<file path="src/rtl/qam_demap_pkg.sv">
`default_nettype none
// ============================================================================
// Module   : qam_demap_pkg
// Purpose  : Shared definitions for the QAM hard-decision demapper / packer:
//            constellation mode encodings, bits-per-symbol lookup, and the
//            widths of the packer accumulator and bit counter.
// Ports    : none (package)
// Config   : QAM_DEMAP_CLIP_CNT_EN is consumed by qam_demap_pack and
//            qam_slice_axis, not by this package.
// Revision : 1.0  initial release
// ============================================================================
package qam_demap_pkg;

  typedef enum logic [1:0] {
    MODE_QPSK = 2'd0,
    MODE_16   = 2'd1,
    MODE_64   = 2'd2,
    MODE_RSVD = 2'd3
  } qam_mode_e;

  // Largest symbol (64-QAM) carries six bits.
  localparam int MAX_BITS = 6;
  // Up to 7 leftover bits plus one 6-bit symbol.
  localparam int ACC_W    = 13;
  localparam int CNT_W    = 4;

  // Map the raw mode input onto a supported constellation; the reserved
  // code decodes as QPSK.
  function automatic qam_mode_e to_mode(input logic [1:0] m);
    case (m)
      2'd1:    return MODE_16;
      2'd2:    return MODE_64;
      default: return MODE_QPSK;
    endcase
  endfunction

  // Bits produced per symbol for a (supported) mode.
  function automatic logic [2:0] nb_of(input qam_mode_e m);
    case (m)
      MODE_16: return 3'd4;
      MODE_64: return 3'd6;
      default: return 3'd2;
    endcase
  endfunction

endpackage : qam_demap_pkg
`default_nettype wire

</file>
<file path="src/rtl/qam_slice_axis.sv">
`default_nettype none
// ============================================================================
// Module   : qam_slice_axis
// Purpose  : Combinational hard-decision slicer for one axis (I or Q).
//            Produces the sign bit and the Gray-coded magnitude bits.
// Ports    : a_i     signed axis sample (DW bits)
//            is64_i  1 = 64-QAM thresholds, 0 = QPSK/16-QAM thresholds
//            s_o     a >= 0
//            m1_o    |a| >= THR (16-QAM) or |a| >= 2*THR (64-QAM)
//            m2_o    THR <= |a| < 3*THR (only meaningful for 64-QAM)
//            clip_o  |a| at/over outer limit (only with QAM_DEMAP_CLIP_CNT_EN)
// Config   : QAM_DEMAP_CLIP_CNT_EN adds the clip_o output.
// Revision : 1.0  initial release
// ============================================================================
module qam_slice_axis #(
  parameter int DW  = 11,
  parameter int THR = 4
) (
  input  logic [DW-1:0] a_i,
  input  logic          is64_i,
  output logic          s_o,
  output logic          m1_o,
  output logic          m2_o
`ifdef QAM_DEMAP_CLIP_CNT_EN
  ,
  output logic          clip_o
`endif
);

  localparam logic [DW:0] C_T1 = (DW+1)'(THR);
  localparam logic [DW:0] C_T2 = (DW+1)'(2*THR);
  localparam logic [DW:0] C_T3 = (DW+1)'(3*THR);

  logic [DW:0] ext;
  logic [DW:0] mag;

  // One extra bit so that |most negative| is representable.
  assign ext = {a_i[DW-1], a_i};
  assign mag = a_i[DW-1] ? (~ext + {{DW{1'b0}}, 1'b1}) : ext;

  assign s_o  = ~a_i[DW-1];
  assign m1_o = is64_i ? (mag >= C_T2) : (mag >= C_T1);
  assign m2_o = (mag >= C_T1) && (mag < C_T3);

`ifdef QAM_DEMAP_CLIP_CNT_EN
  localparam logic [DW:0] C_T4 = (DW+1)'(4*THR);
  assign clip_o = is64_i ? (mag >= C_T4) : (mag >= C_T2);
`endif

endmodule : qam_slice_axis
`default_nettype wire

</file>
<file path="src/rtl/qam_demap_pack.sv">
`default_nettype none
// ============================================================================
// Module   : qam_demap_pack
// Purpose  : Hard-decision QAM demapper (QPSK / 16-QAM / 64-QAM, chosen per
//            frame) followed by an MSB-first byte packer with valid/ready
//            flow control and end-of-frame flush.
// Ports    : CLK, RST          clock; asynchronous active-low reset
//            mode_i            0=QPSK 1=16QAM 2=64QAM 3=QPSK, latched on the
//                              first symbol of each frame
//            valid_i/ready_o   symbol handshake; last_i ends a frame
//            ar, ai            signed I/Q samples (DW bits)
//            valid_o/ready_i   byte handshake
//            byte_o, last_o    packed byte (first bit in bit 7), frame end
//            clip_cnt_o        saturating clip counter (optional)
// Config   : define QAM_DEMAP_CLIP_CNT_EN to build the clip counter; when
//            undefined clip_cnt_o is tied to zero.
// Revision : 1.0  initial release
// ============================================================================
module qam_demap_pack
  import qam_demap_pkg::*;
#(
  parameter int DW  = 11,
  parameter int THR = 4,
  parameter int CW  = 16
) (
  input  logic          CLK,
  input  logic          RST,
  input  logic [1:0]    mode_i,
  input  logic          valid_i,
  output logic          ready_o,
  input  logic          last_i,
  input  logic [DW-1:0] ar,
  input  logic [DW-1:0] ai,
  output logic          valid_o,
  input  logic          ready_i,
  output logic [7:0]    byte_o,
  output logic          last_o,
  output logic [CW-1:0] clip_cnt_o
);

  // ---------------------------------------------------------------- mode
  qam_mode_e mode_q;
  logic      first_q;   // next accepted symbol opens a new frame
  qam_mode_e mode_eff;
  logic      accept;

  assign mode_eff = first_q ? to_mode(mode_i) : mode_q;
  assign accept   = valid_i && ready_o;

  // ---------------------------------------------------------------- slicers
  logic sI, sQ, m1I, m1Q, m2I, m2Q;
  logic is64;

  assign is64 = (mode_eff == MODE_64);

`ifdef QAM_DEMAP_CLIP_CNT_EN
  logic clipI, clipQ;
`endif

  qam_slice_axis #(.DW(DW), .THR(THR)) u_slice_i (
    .a_i    (ar),
    .is64_i (is64),
    .s_o    (sI),
    .m1_o   (m1I),
    .m2_o   (m2I)
`ifdef QAM_DEMAP_CLIP_CNT_EN
    ,
    .clip_o (clipI)
`endif
  );

  qam_slice_axis #(.DW(DW), .THR(THR)) u_slice_q (
    .a_i    (ai),
    .is64_i (is64),
    .s_o    (sQ),
    .m1_o   (m1Q),
    .m2_o   (m2Q)
`ifdef QAM_DEMAP_CLIP_CNT_EN
    ,
    .clip_o (clipQ)
`endif
  );

  // Symbol bits left-aligned in MAX_BITS, first decided bit at the top.
  logic [MAX_BITS-1:0] sym_bits;

  always_comb begin
    sym_bits = '0;
    case (mode_eff)
      MODE_16: sym_bits = {sI, sQ, m1I, m1Q, 2'b00};
      MODE_64: sym_bits = {sI, sQ, m1I, m1Q, m2I, m2Q};
      default: sym_bits = {sI, sQ, 4'b0000};
    endcase
  end

  // ---------------------------------------------------------------- stage 1
  logic                s1_valid_q;
  logic [MAX_BITS-1:0] s1_bits_q;
  logic [2:0]          s1_nb_q;
  logic                s1_last_q;
  logic                append;

  assign ready_o = !s1_valid_q || append;

  always_ff @(posedge CLK or negedge RST) begin
    if (!RST) begin
      s1_valid_q <= 1'b0;
      s1_bits_q  <= '0;
      s1_nb_q    <= 3'd0;
      s1_last_q  <= 1'b0;
      mode_q     <= MODE_QPSK;
      first_q    <= 1'b1;
    end else begin
      if (accept) begin
        s1_valid_q <= 1'b1;
        s1_bits_q  <= sym_bits;
        s1_nb_q    <= nb_of(mode_eff);
        s1_last_q  <= last_i;
        mode_q     <= mode_eff;
        first_q    <= last_i;
      end else if (append) begin
        s1_valid_q <= 1'b0;
      end
    end
  end

  // ---------------------------------------------------------------- stage 2
  // Accumulator is MSB-aligned: valid bits occupy acc_q[ACC_W-1 -: cnt_q],
  // everything below is kept zero so a flush byte is padded for free.
  logic [ACC_W-1:0] acc_q, acc_d, acc_pop, ins;
  logic [CNT_W-1:0] cnt_q, cnt_d, cnt_pop;
  logic             lp_q, lp_d, lp_pop;   // frame's last symbol is in acc
  logic             out_valid, out_last, pop;

  assign out_valid = (cnt_q >= 4'd8) || (lp_q && (cnt_q != 4'd0));
  // With the final symbol buffered, the byte is the last one once no more
  // than eight bits remain (exactly 8 = full final byte, <8 = padded).
  assign out_last  = lp_q && (cnt_q != 4'd0) && (cnt_q <= 4'd8);
  assign pop       = out_valid && ready_i;
  assign ins       = {s1_bits_q, {(ACC_W-MAX_BITS){1'b0}}};

  always_comb begin
    acc_pop = acc_q;
    cnt_pop = cnt_q;
    lp_pop  = lp_q;
    if (pop) begin
      acc_pop = acc_q << 8;
      cnt_pop = (cnt_q >= 4'd8) ? (cnt_q - 4'd8) : 4'd0;
      if (out_last) lp_pop = 1'b0;
    end
    // Appending is judged on the post-pop state so a byte leaving and a
    // symbol entering can share a cycle (full rate even for 64-QAM).
    append = s1_valid_q && (cnt_pop < 4'd8) && !lp_pop;
    acc_d  = acc_pop;
    cnt_d  = cnt_pop;
    lp_d   = lp_pop;
    if (append) begin
      acc_d = acc_pop | (ins >> cnt_pop);
      cnt_d = cnt_pop + {1'b0, s1_nb_q};
      lp_d  = s1_last_q;
    end
  end

  always_ff @(posedge CLK or negedge RST) begin
    if (!RST) begin
      acc_q <= '0;
      cnt_q <= '0;
      lp_q  <= 1'b0;
    end else begin
      acc_q <= acc_d;
      cnt_q <= cnt_d;
      lp_q  <= lp_d;
    end
  end

  assign valid_o = out_valid;
  assign last_o  = out_last;
  assign byte_o  = acc_q[ACC_W-1 -: 8];

  // ---------------------------------------------------------------- clip
`ifdef QAM_DEMAP_CLIP_CNT_EN
  logic [CW-1:0] clip_q;

  always_ff @(posedge CLK or negedge RST) begin
    if (!RST) begin
      clip_q <= '0;
    end else if (accept && (clipI || clipQ) && (clip_q != {CW{1'b1}})) begin
      clip_q <= clip_q + {{(CW-1){1'b0}}, 1'b1};
    end
  end

  assign clip_cnt_o = clip_q;
`else
  assign clip_cnt_o = '0;
`endif

endmodule : qam_demap_pack
`default_nettype wire

</file>
<file path="config.mk">
export PLATFORM = asap7
export DESIGN_NAME = qam_demap_pack
export DESIGN_NICKNAME = d
export VERILOG_FILES = /design/src/rtl/qam_demap_pkg.sv /design/src/rtl/qam_slice_axis.sv /design/src/rtl/qam_demap_pack.sv
export SDC_FILE = /design/constraint.sdc
export NUM_CORES = 1
export LEC_CHECK = 0
export CORE_MARGIN = 1
export CORE_UTILIZATION = 50
export CORNER = TC
export CTS_BUF_LIST = BUFx2_ASAP7_75t_R BUFx4_ASAP7_75t_R BUFx8_ASAP7_75t_R
export CTS_CLUSTER_SIZE = 20
export DETAILED_ROUTE_END_ITERATION = 10
export DONT_BUFFER_PORTS = 1
export PLACE_DENSITY = 0.66
export SYNTH_ARGS = -nofsm -noshare
export SYNTH_HDL_FRONTEND = slang
export SYNTH_SLANG_ARGS = --single-unit
</file>
<file path="constraint.sdc">
# times in ps, capacitances in fF
create_clock -name CLK -period 365 [get_ports CLK]
set_input_delay 36.5 -clock CLK [delete_from_list [all_inputs] [get_ports CLK]]
set_output_delay 36.5 -clock CLK [all_outputs]
set_load 3 [all_outputs]
</file>
# Yosys cells after proc, flatten, opt, wreduce, memory -nomap -nowiden
# Index checks and enable logic that the tools add are counted.
# word_totals
regBits	32
latch_bits	0
mem_bits_rw	0
romBits	0
input_bits	29
output_inout_bits	27
n_memories	0
# op_classes
n_addsub	4
n_mul	0
div_mod_pow	0
n_lt_le_gt_ge	9
eq_ne	4
n_shift	1
mux	18
n_bitwise	5
reduce_logical	14
# op_table
cell	n
13-bit two-way mux	2
12-bit by 1-bit adder with 12-bit output (second input constant)	2
12-bit by 3-bit greater-or-equal comparator with 1-bit output (second input constant)	2
12-bit by 4-bit greater-or-equal comparator with 1-bit output (second input constant)	2
12-bit by 4-bit < comparator with 1-bit output (second input constant)	2
12-bit two-way mux	2
12-bit inverter	2
13-bit bitwise OR	1
13-bit by 4-bit right shift with 13-bit output	1
4-bit two-way mux	3
1-bit logical AND	8
4-bit case mux with 2 select lines	1
1-bit two-way mux	7
3-bit case mux with 2 select lines	1
4-bit by 3-bit adder with 4-bit output	1
2-bit by 1-bit equality test with 1-bit output (second input constant)	2
2-bit equality test (second input constant)	2
4-bit greater-or-equal comparator (second input constant)	1
4-bit <= comparator (second input constant)	1
4-bit < comparator (second input constant)	1
2-bit case mux with 2 select lines	1
4-bit nonzero test	1
4-bit subtractor (second input constant)	1
1-bit zero test	2
other kinds (4)	6

# Longest topological paths before layout
# Gate-level depths: netlist of run 1.
# depth
depth_word	11
ltp_mapped	8

# Hierarchy
# Synthesis of run 1 repeated with hierarchy kept, for this count alone.
# unflattened
hier_cells	249
area_unflattened_um2	32.105
# by_module_without_submodules
mod	instances	cells_each	area_each_um2
qam_demap_pack	1	207	28.256
qam_slice_axis	2	21	1.925

# Worst setup path after synthesis of run 1
# OpenSTA, ideal clock, no wires.
# synth_timing
path_type	flip-flop to flip-flop
start	register cnt_q[2]
end	register s1_bits_q[2]
t_arrival_ps	263.4
t_required_ps	337.1
setup_slack_ps	73.7
path_stages_with_launch	6
path_buffers	0
synth_period_minus_slack_ps	291.3
path_cell_list	DFFASRHQNx1 -> AND3x4 -> XNOR2x1 -> AOI221x1 -> AO21x2 -> OAI22x1
# synth_between
elab_chain_len	10
elab_cells_between_ends	18
classes_between	add/sub: 1; order compare: 3; mux: 4; reduce/logical: 10
# synth_lines
element	line_no	text
start, declared	qam_demap_pack.sv:131	logic [CNT_W-1:0] cnt_q, cnt_d, cnt_pop;
start signal, assigned	qam_demap_pack.sv:171	cnt_q <= cnt_d;
branches (longest 7 deep; another with 4-bit subtractor)	n/a	
1-bit logical AND *	qam_demap_pack.sv:153	append = s1_valid_q && (cnt_pop < 4'd8) && !lp_pop;
1-bit logical OR *	qam_demap_pack.sv:103	assign ready_o = !s1_valid_q || append;
1-bit logical AND *	qam_demap_pack.sv:48	assign accept = valid_i && ready_o;
end signal, assigned	qam_demap_pack.sv:116	s1_bits_q <= sym_bits;
end, declared	qam_demap_pack.sv:98	logic [MAX_BITS-1:0] s1_bits_q;
# Mark *: on every way between the ends.
# A chain may end at the register's enable or synchronous reset.

# Final worst setup path of run 1
# layout_timing
start	register cnt_q[2]
end	output port ready_o
# layout_between
elab_chain_len	9
elab_cells_between_ends	17
classes_between	add/sub: 1; order compare: 3; mux: 4; reduce/logical: 9
# layout_lines
element	line_no	text
branches (longest 7 deep; another with 4-bit subtractor)	n/a	
1-bit logical AND *	qam_demap_pack.sv:153	
1-bit logical OR *	qam_demap_pack.sv:103	
end, declared	qam_demap_pack.sv:30	output logic ready_o,
# Marks and branches as above.

==> results_dict.tcl, run 1 <==
set metrics [dict create \
    end_kind "output pin" \
    finalSetupTns_ps 0 \
    via_per_inst 6.36 \
    clk_latency_ps 50 \
    syn_area_per_cell_um2 0.133 \
    yosys-top-cells-area "DFFASRHQNx1, BUFx2, NOR2x1" \
    min_period_ps 325 \
    layout.nets 306 \
    ys_warn_count 1 \
    clk_path_buf_depth 2 \
    max_freq_ghz 3.07 \
    cap_violations 0 \
    grt_start_max_net_pins 32 \
    relSlewSlack_pct 58.3 \
    grt_setup_unrepaired "no" \
    setup_viol 0 \
    power_density_nw_per_um2 16700 \
    place.gp.congestion 0.525 \
    dominantRegCellSynth "DFFASRHQNx1" \
    grt_remaining_overflow 0 \
    grt_pass1_wl_um 881 \
    final_cells 335 \
    diodes 0 \
    portBuffers 0 \
    yosysUniqueCellTypes 42 \
    hold_class "primary input to asynchronous set/reset pin" \
    row_count 29 \
    syn2layout_area_growth_pct 7.83 \
    worst_ep_required_time_ps 329 \
    crit_arrival_ps 289 \
    wl_per_cell_um 1.62 \
    ir_worst_vdd_mv 3.71 \
    ys_ff_latch 31 \
    initial_core_util_pct 51.7 \
    dieWidth_um 10.1 \
    synth_common_cells "DFFASRHQNx1, INVx1, BUFx2, NOR2x1, AO21x1" \
    first_global_vias 2100 \
    grt_use_total_pct 6.79 \
    slew_violations 0 \
    drtPass1Iterations 3 \
    outcome "finished clean" \
    seq_area_frac_synth_pct 36.0 \
    cts_resized 0 \
    crit_fanout 7 \
    critPathLaunchType "flip-flop" \
    vias 2132 \
    final_util_pct 55.8 \
    final-hold-violation-count 0 \
    die-area_um2 101 \
    htreeDepth 2 \
    clkTransAtPathRegs_ps 29 \
    die_h_um 10.1 \
    synth_top_area_share_pct 36.0 \
    tritoncts "done" \
    wirelength_um 544 \
    synthCells 246 \
    tightest_slew_ps 133 \
    crit_type "flip-flop to output pin" \
    drc 0 \
    fin_worst_skew_ps 4.19 \
    drive_gt1_share_pct 23.8 \
    drt_iter0_drc 27 \
    ant_nets 0 \
    rr_worst_depth 5 \
    core_um2 63.0 \
    synthArstFlopShare_pct 100 \
    fin_crit_sh_pct 89.2 \
    synth_area_um2 32.6 \
    cts_sinks 31 \
    io_pins 56 \
    dp_hpwl_um 430 \
    cts-root-buf "BUFx2" \
    synth.largest_area_cell "DFFASRHQNx1" \
    static-leakage-power_uw 0.0214 \
    cts_made_buffers 5 \
    placed_cells 320 \
]
==> worst max-delay path, cell delays in order (launching register included) <==
cell and delay [ps]:
DFFASRHQNx1 85, AND3x4 46, XNOR2x1 31, AO21x1 39
OR2x2 37
==> layout make-up <==
type / instances / area [µm²]
clock buffers: 8 / 0.787
fillers: 355 / 27.8
multi-input cells: 147 / 16.5
inverters: 33 / 1.52
flip-flops and latches: 31 / 11.8
well taps: 58 / 1.69
tie cells: 47 / 2.06
repair buffers: 11 / 0.860
==> kinds of logic (layout without fill, tap and decap cells) <==
kind of cell,Yosys count,count (layout),share of synthesized area (%)
xor gates and xnor gates,6,6,3.00
DFF,31,31,36.0
and+or+nand+nor,68,68,19.7
other,2,47,0.268
adders and majority gates,1,1,0.626
buffers and inverters,66,52,13.1
AOI/OAI and AO/OA,72,72,27.2
==> flip-flops by register name, summed over array words and instances (netlist names) <==
name        cells
acc_q          13
s1_bits_q       6
cnt_q           4
mode_q          2
s1_nb_q         2
first_q         1
lp_q            1
s1_last_q       1
s1_valid_q      1
==> final timing paths <==
check                          start            to  slack (ps)
min in group CLK              last_i       first_q           6
min reg2reg                s1_last_q     s1_last_q          59
max reg2reg                 cnt_q[2]  s1_bits_q[2]          51
max in group asynchronous        RST       first_q         298
min                              RST      cnt_q[3]           5
max                         cnt_q[2]       ready_o          40
==> per-stage QoR <==
step	total power [µW]	setup slack, ps	cell area [µm²]	hold slack [ps]
floorplan	517	73.7	34.6	9.83
global placement	518	56.1	33.9	16.1
detailed placement	520	55.8	33.9	16.0
CTS	591	37.9	35.2	3.58
global route	611	28.8	35.2	3.53
finish	587	39.5	35.2	5.00
==> timing repair <==
| item | 4_1_cts | 5_1_grt |
|---|---|---|
| endpoints found under the setup margin | 0 | 0 |
| endpoints found under the hold margin | 38 | 0 |
| setup buffers | 0 | 0 |
| hold buffers | 7 | 0 |
==> report_power, final <==
group / total (µW) / internal [µW] / switching [µW]
Combinational: 333 / 147 / 186
Clock: 68.0 / 34.8 / 33.2
Sequential: 186 / 150 / 35.6
Total: 587 / 332 / 255
==> placed cells by master (no fill, tap or decap), types with 3 or more instances in the layout <==
master / Yosys / layout
OR3x1: 6 / 6
BUFx3: 1 / 4
OA21x2: 8 / 8
XNOR2x2: 5 / 5
OAI21x1: 7 / 7
NOR2x1: 18 / 18
AND2x2: 8 / 8
NAND2x1: 12 / 12
AO221x1: 8 / 8
AOI21x1: 6 / 6
INVx1: 31 / 31
TIEHIx1: 1 / 31
AND3x1: 4 / 4
AND4x1: 8 / 8
OA211x2: 10 / 10
BUFx2: 29 / 13
OR4x1: 4 / 4
AO21x1: 16 / 16
AO211x2: 3 / 3
AO22x1: 3 / 3
TIELOx1: 1 / 16
DFFASRHQNx1: 31 / 31
==> per-layer routing <==
metal | share of wire [%] | vias to the layer above | global-route usage [%] | routed length [µm]
M1 | - | 843 | - | -
M2 | 35 | 1156 | 12.9 | 191
M3 | 49 | 98 | 14.0 | 267
M4 | 9.2 | 35 | 3.41 | 50
M5 | 6.3 | 0 | 2.92 | 34
M6 | 0 | 0 | 0 | 0
M7 | 0 | - | 0 | 0
No activity file was read; power rests on OpenSTA's default activity.
==> run 2, diff against run 1 <==
- CORE_UTILIZATION: 50 -> 35
- PLACE_DENSITY: 0.66 -> 0.49
==> run 2 against run 1 <==
Compared with the run above: clock power rose by 3%; count of clock-buffer cells in the layout did not move; non-clock buffer count rose by 1; worst hold slack got worse by 1.3 ps; via count rose by 1.3%; largest cell class unchanged; largest power group unchanged; highest routed layer unchanged.
==> results_dict.tcl, run 2 (same netlist as run 1, synthesis figures left out) <==
set metrics [dict create \
    crit_arrival_ps 290 \
    critPathLaunchType "flip-flop" \
    vias 2160 \
    top_regs "acc_q: 13 flops, s1_bits_q: 6 flops, cnt_q: 4 flops" \
    grt_setup_unrepaired "no" \
    diodes 0 \
    mostFrequentLayoutCells "INVx1, DFFASRHQNx1, TIEHIx1, NOR2x1" \
    fin_worst_skew_ps 3.93 \
    clk_path_buf_depth 2 \
    initial_core_util_pct 35.9 \
    place.gp.congestion 0.541 \
    crit_fanout 7 \
    nFillCells 492 \
    drt_iter0_drc 48 \
    tritoncts "done" \
    internal_power_uw 336 \
    cap_violations 0 \
    p_clk_share_pct 11.7 \
    slew_violations 0 \
    sw_frac_of_total_pct 43.4 \
    dieWidth_um 11.7 \
    end_kind "output pin" \
    placed_cell_area_um2 34.3 \
    htreeDepth 2 \
    finalSetupTns_ps 0 \
    drtPass1Iterations 4 \
    wirelength_um 596 \
    cts_made_buffers 5 \
    largest_reg_flops 13 \
    crit_type "flip-flop to output pin" \
    dp_hpwl_um 465 \
    p_seq_share_pct 31.2 \
    crit-reg2reg-launch "cnt_q[2]" \
    startpoint "cnt_q[2]" \
    outcome "finished clean" \
    static-leakage-power_uw 0.0214 \
    fin_crit_sh_pct 89.5 \
    grt_pass1_wl_um 975 \
    first_global_vias 2109 \
    grt_use_total_pct 5.50 \
    setup_viol 0 \
    ir_worst_vdd_mv 4.05 \
    cts_setup_buffers 0 \
    drive_gt1_share_pct 24.1 \
    cts-root-buf "BUFx2" \
    via_per_inst 6.21 \
    top_register "acc_q" \
    max_freq_ghz 3.06 \
    io_pins 56 \
    reg2reg_setup_slack_ps 72 \
    cts_sinks 31 \
    hold_class "primary input to asynchronous set/reset pin" \
    min_period_ps 327 \
    hold_buffers 7 \
    core_um2 90.8 \
    die-area_um2 136 \
    drc 0 \
    tightest_slew_ps 141 \
    clkTransAtPathRegs_ps 31 \
    row_count 35 \
    syn2layout_area_growth_pct 9.17 \
    grt_start_max_net_pins 32 \
    rr_endpoint "mode_q[1]" \
    combinationalPowerShare_pct 57.1 \
    rr_worst_depth 6 \
    clk_latency_ps 51 \
    cts_resized 0 \
    layout.nets 307 \
    final-hold-violation-count 0 \
    die_h_um 11.7 \
    portBuffers 0 \
    power_density_nw_per_um2 16700 \
    grt_remaining_overflow 0 \
    relSlewSlack_pct 56.0 \
    p_sw_uw 258 \
    worst_ep_required_time_ps 329 \
    ant_nets 0 \
    stdcell_area_um2 35.6 \
    wl_per_cell_um 1.71 \
]
==> run 2: cell count changes in the layout (fill, tap and decap cells not counted), sizes merged <==
cell | previous run | this run
BUF | 19 | 20
==> run 2: power by group through the flow <==
stage          registers [µW]  clock network, µW  logic (µW)
2_1_floorplan             184                  0         333
3_3_place_gp              189                  0         339
3_5_place_dp              189                  0         339
4_1_cts                   186               71.4         343
5_1_grt                   189               74.9         361
6_report                  185               69.8         339
==> run 2: layout make-up <==
type | count | area, µm² | share of cell area [%]
repair buffers | 12 | 0.948 | 2.66
tie cells | 47 | 2.06 | 5.78
well taps | 70 | 2.04 | 5.74
inverters | 33 | 1.52 | 4.26
clock buffers | 8 | 0.787 | 2.21
flip-flops and latches | 31 | 11.8 | 33.0
multi-input cells | 147 | 16.5 | 46.3
==> run 2: metrics by stage <==
| step | setup WS (ps) | total power, µW | hold WS (ps) | util (%) | instances |
|---|---|---|---|---|---|
| detailed placement | 75.1 | 529 | 16.0 | 37.8 | 333 |
| finish | 38.4 | 595 | 3.74 | 39.2 | 348 |
| global route | 24.2 | 624 | 0.126 | 39.2 | 348 |
| global placement | 74.1 | 528 | 15.9 | 37.8 | 333 |
| CTS | 37.3 | 601 | 2.82 | 39.2 | 348 |
| floorplan | 73.7 | 517 | 9.83 | - | 291 |
==> run 2: layer usage <==
metal | track usage (%) | vias to the layer above | wire length, µm
M1 | - | 845 | -
M2 | 11.8 | 1162 | 230
M3 | 10.6 | 114 | 277
M4 | 2.28 | 39 | 52
M5 | 2.33 | 0 | 35
M6 | 0 | 0 | 0
M7 | 0 | - | 0
==> run 2: critical path, cell delays in order, from the launching register on <==
cell and delay (ps):
DFFASRHQNx1 86, AND3x4 46, XNOR2x1 31, AO21x1 39, OR2x2 37
==> run 2: how the worst max path moves through the flow <==
stage                        end  slack, ps  cells past startpoint
floorplan           s1_bits_q[2]         74                      5
global placement        acc_q[6]         74                      6
detailed placement      acc_q[6]         75                      6
CTS                      ready_o         37                      4
global route             ready_o         24                      4
finish                   ready_o         38                      4
==> run 3, diff against run 2 <==
- CELL_PAD_IN_SITES_DETAIL_PLACEMENT: not set -> 1
- CELL_PAD_IN_SITES_GLOBAL_PLACEMENT: not set -> 1
- PLACE_DENSITY: 0.49 -> 0.6
- SYNTH_HIERARCHICAL: not set -> 1
- SYNTH_MINIMUM_KEEP_SIZE: not set -> 0
==> run 3 against run 2 <==
Compared with the run above: count of clock-buffer cells in the layout unchanged; worst hold slack better by 2.5 ps; area after synthesis decreased by 1.5%; register-to-register slack lost 18 ps; cell count increased by 1.1%; via count stayed put; worst setup slack got worse by 16 ps; wire length grew 1.2%; clock skew up 0.12 ps; non-clock buffer count shrank 1; critical path type unchanged; critical endpoint unchanged; highest routed layer unchanged.
==> results_dict.tcl, run 3 <==
set metrics [dict create \
    portBuffers 0 \
    wl_per_cell_um 1.71 \
    dr_wl_m3_um 290 \
    synth_common_cells "INVx1, DFFASRHQNx1, BUFx2, NAND2x1" \
    power_density_nw_per_um2 18400 \
    yosysUniqueCellTypes 35 \
    grt_remaining_overflow 0 \
    dp_hpwl_um 462 \
    synth_top_area_share_pct 36.6 \
    drc 0 \
    max_freq_ghz 2.92 \
    wirelength_um 603 \
    die_h_um 11.6 \
    cts_setup_buffers 0 \
    dr_wl_m4_um 42 \
    synth.largest_area_cell "DFFASRHQNx1" \
    first_global_vias 2197 \
    place.gp.congestion 0.516 \
    grt_setup_unrepaired "no" \
    largest_reg_flops 13 \
    finalSetupTns_ps 0 \
    core_um2 89.8 \
    critPathLaunchType "flip-flop" \
    stdcell_area_um2 35.3 \
    route.layer.m2.wl_um 233 \
    cts_sinks 31 \
    crit_fanout 7 \
    syn_area_per_cell_um2 0.129 \
    ir_worst_vdd_mv 3.71 \
    static-leakage-power_uw 0.0204 \
    worst_ep_required_time_ps 329 \
    cts_made_buffers 5 \
    drive_gt1_share_pct 21.3 \
    min_period_ps 343 \
    htreeDepth 2 \
    drtPass1Iterations 3 \
    dominantRegCellSynth "DFFASRHQNx1" \
    synthCells 249 \
    ys_ff_latch 31 \
    crit_slowest_cell "DFFASRHQNx1" \
    nFillCells 583 \
    die-area_um2 134 \
    end_kind "output pin" \
    fin_worst_skew_ps 4.05 \
    placed_cells 337 \
    tightest_slew_ps 137 \
    crit_arrival_ps 306 \
    mostFrequentLayoutCells "INVx1, DFFASRHQNx1, TIEHIx1, NAND2x1, TIELOx1" \
    ys_warn_count 34 \
    slowest_delay_ps 94 \
    tritoncts "done" \
    setup_viol 0 \
    cts-root-buf "BUFx2" \
    syn2layout_area_growth_pct 10.1 \
    clkTransAtPathRegs_ps 30 \
    io_pins 56 \
    synth_area_um2 32.1 \
    diodes 0 \
    final_cells 352 \
    clk_path_buf_depth 2 \
    via_per_inst 6.14 \
    outcome "finished clean" \
    crit_type "flip-flop to output pin" \
    ant_nets 0 \
    top_regs "acc_q: 13 flops, s1_bits_q: 6 flops, cnt_q: 4 flops" \
    final-hold-violation-count 0 \
    fin_crit_sh_pct 93.9 \
    grt_pass1_wl_um 986 \
    synth.most_common_cell "INVx1" \
    seq_area_frac_synth_pct 36.6 \
    synthArstFlopShare_pct 100 \
    dieWidth_um 11.6 \
    crit_chain "INVx1 > XNOR2x2 > OA211x2 > OR2x2" \
    grt_use_total_pct 5.64 \
    top_register "acc_q" \
    vias 2160 \
    final_common_cell "INVx1" \
    layout.nets 311 \
    yosys-top-cells-area "DFFASRHQNx1, BUFx2, INVx1" \
    hold_class "primary input to asynchronous set/reset pin" \
    cap_violations 0 \
    initial_core_util_pct 35.7 \
    drt_iter0_drc 37 \
    relSlewSlack_pct 57.2 \
    slew_violations 0 \
    cts_resized 0 \
    row_count 35 \
    grt_start_max_net_pins 32 \
    placed_cell_area_um2 34.0 \
    clk_latency_ps 50 \
]
[run 3: changes by cell type after synthesis, sizes merged, moves of 3 or more]
cell | previous run | this run
AO22 | 3 | 9
NOR2 | 18 | 15
INV | 33 | 40
OAI21 | 7 | 12
OR3 | 6 | 11
AND4 | 10 | 2
AND2 | 8 | 4
NAND2 | 12 | 18
[run 3: path summary, 6_finish.rpt]
kind,start,endpoint,slack [ps],depth (start not counted)
setup / recovery,cnt_q[3],ready_o,22,4
hold / removal,RST,s1_valid_q,6,1
setup reg to reg,cnt_q[3],s1_last_q,54,6
hold reg to reg,s1_last_q,lp_q,59,1
max in group asynchronous,RST,first_q,297,1
min in group CLK,last_i,first_q,6,3
[run 3: logic make-up after synthesis]
kind of cell / synth area share, %
adders and majority gates: 1.45
AOI/OAI and AO/OA: 29.1
and+or+nand+nor: 17.4
buffers and inverters: 13.2
xor gates and xnor gates: 2.00
DFF: 36.6
other: 0.272
[run 3: worst max-delay path, delay by kind of cell, from the launching register on]
kind	cells	cell delay, ps
buffers and inverters	1	38
AOI/OAI and AO/OA	1	42
and+or+nand+nor	1	32
DFF	1	94
xor gates and xnor gates	1	49
[run 3: repair_timing]
| action | in CTS | in global routing |
|---|---|---|
| hold buffers | 7 | 0 |
| setup endpoints to repair | 0 | 0 |
| endpoints found under the hold margin | 38 | 0 |
[run 3: cell type report]
class / count / area [µm²] / share of cell area, %
Clock buffer: 8 / 0.787 / 2.23
Tie cell: 47 / 2.06 / 5.82
Multi-Input combinational cell: 145 / 16.0 / 45.3
Inverter: 40 / 1.82 / 5.16
Tap cell: 70 / 2.04 / 5.78
Timing Repair Buffer: 11 / 0.860 / 2.43
Sequential cell: 31 / 11.8 / 33.3
[run 3: power by group]
part / switching, µW / internal (µW) / leakage, µW
sequential: 51.0 / 167 / 0.00532
clock: 34.3 / 34.8 / 0.000887
combinational: 201 / 163 / 0.0142
total: 286 / 365 / 0.0204
[run 3: metal layers]
layer / part of all wire, % / global-route usage, % / up-vias
M2: 39 / 11.3 / 1188
M6: 0 / 0 / 0
M3: 48 / 11.5 / 91
M7: 0 / 0 / -
M4: 7.0 / 2.53 / 39
M5: 6.1 / 2.31 / 0
M1: - / - / 842
[run 3: through the flow]
step / setup WS, ps / power [µW] / hold slack (ps) / util [%]
CTS: 20.8 / 656 / 3.48 / 39.4
detailed placement: 53.6 / 582 / 16.2 / 37.9
global route: 10.2 / 680 / 1.38 / 39.4
finish: 22.3 / 651 / 6.24 / 39.4
global placement: 58.8 / 580 / 16.2 / 37.9
floorplan: 70.8 / 562 / 9.83 / -
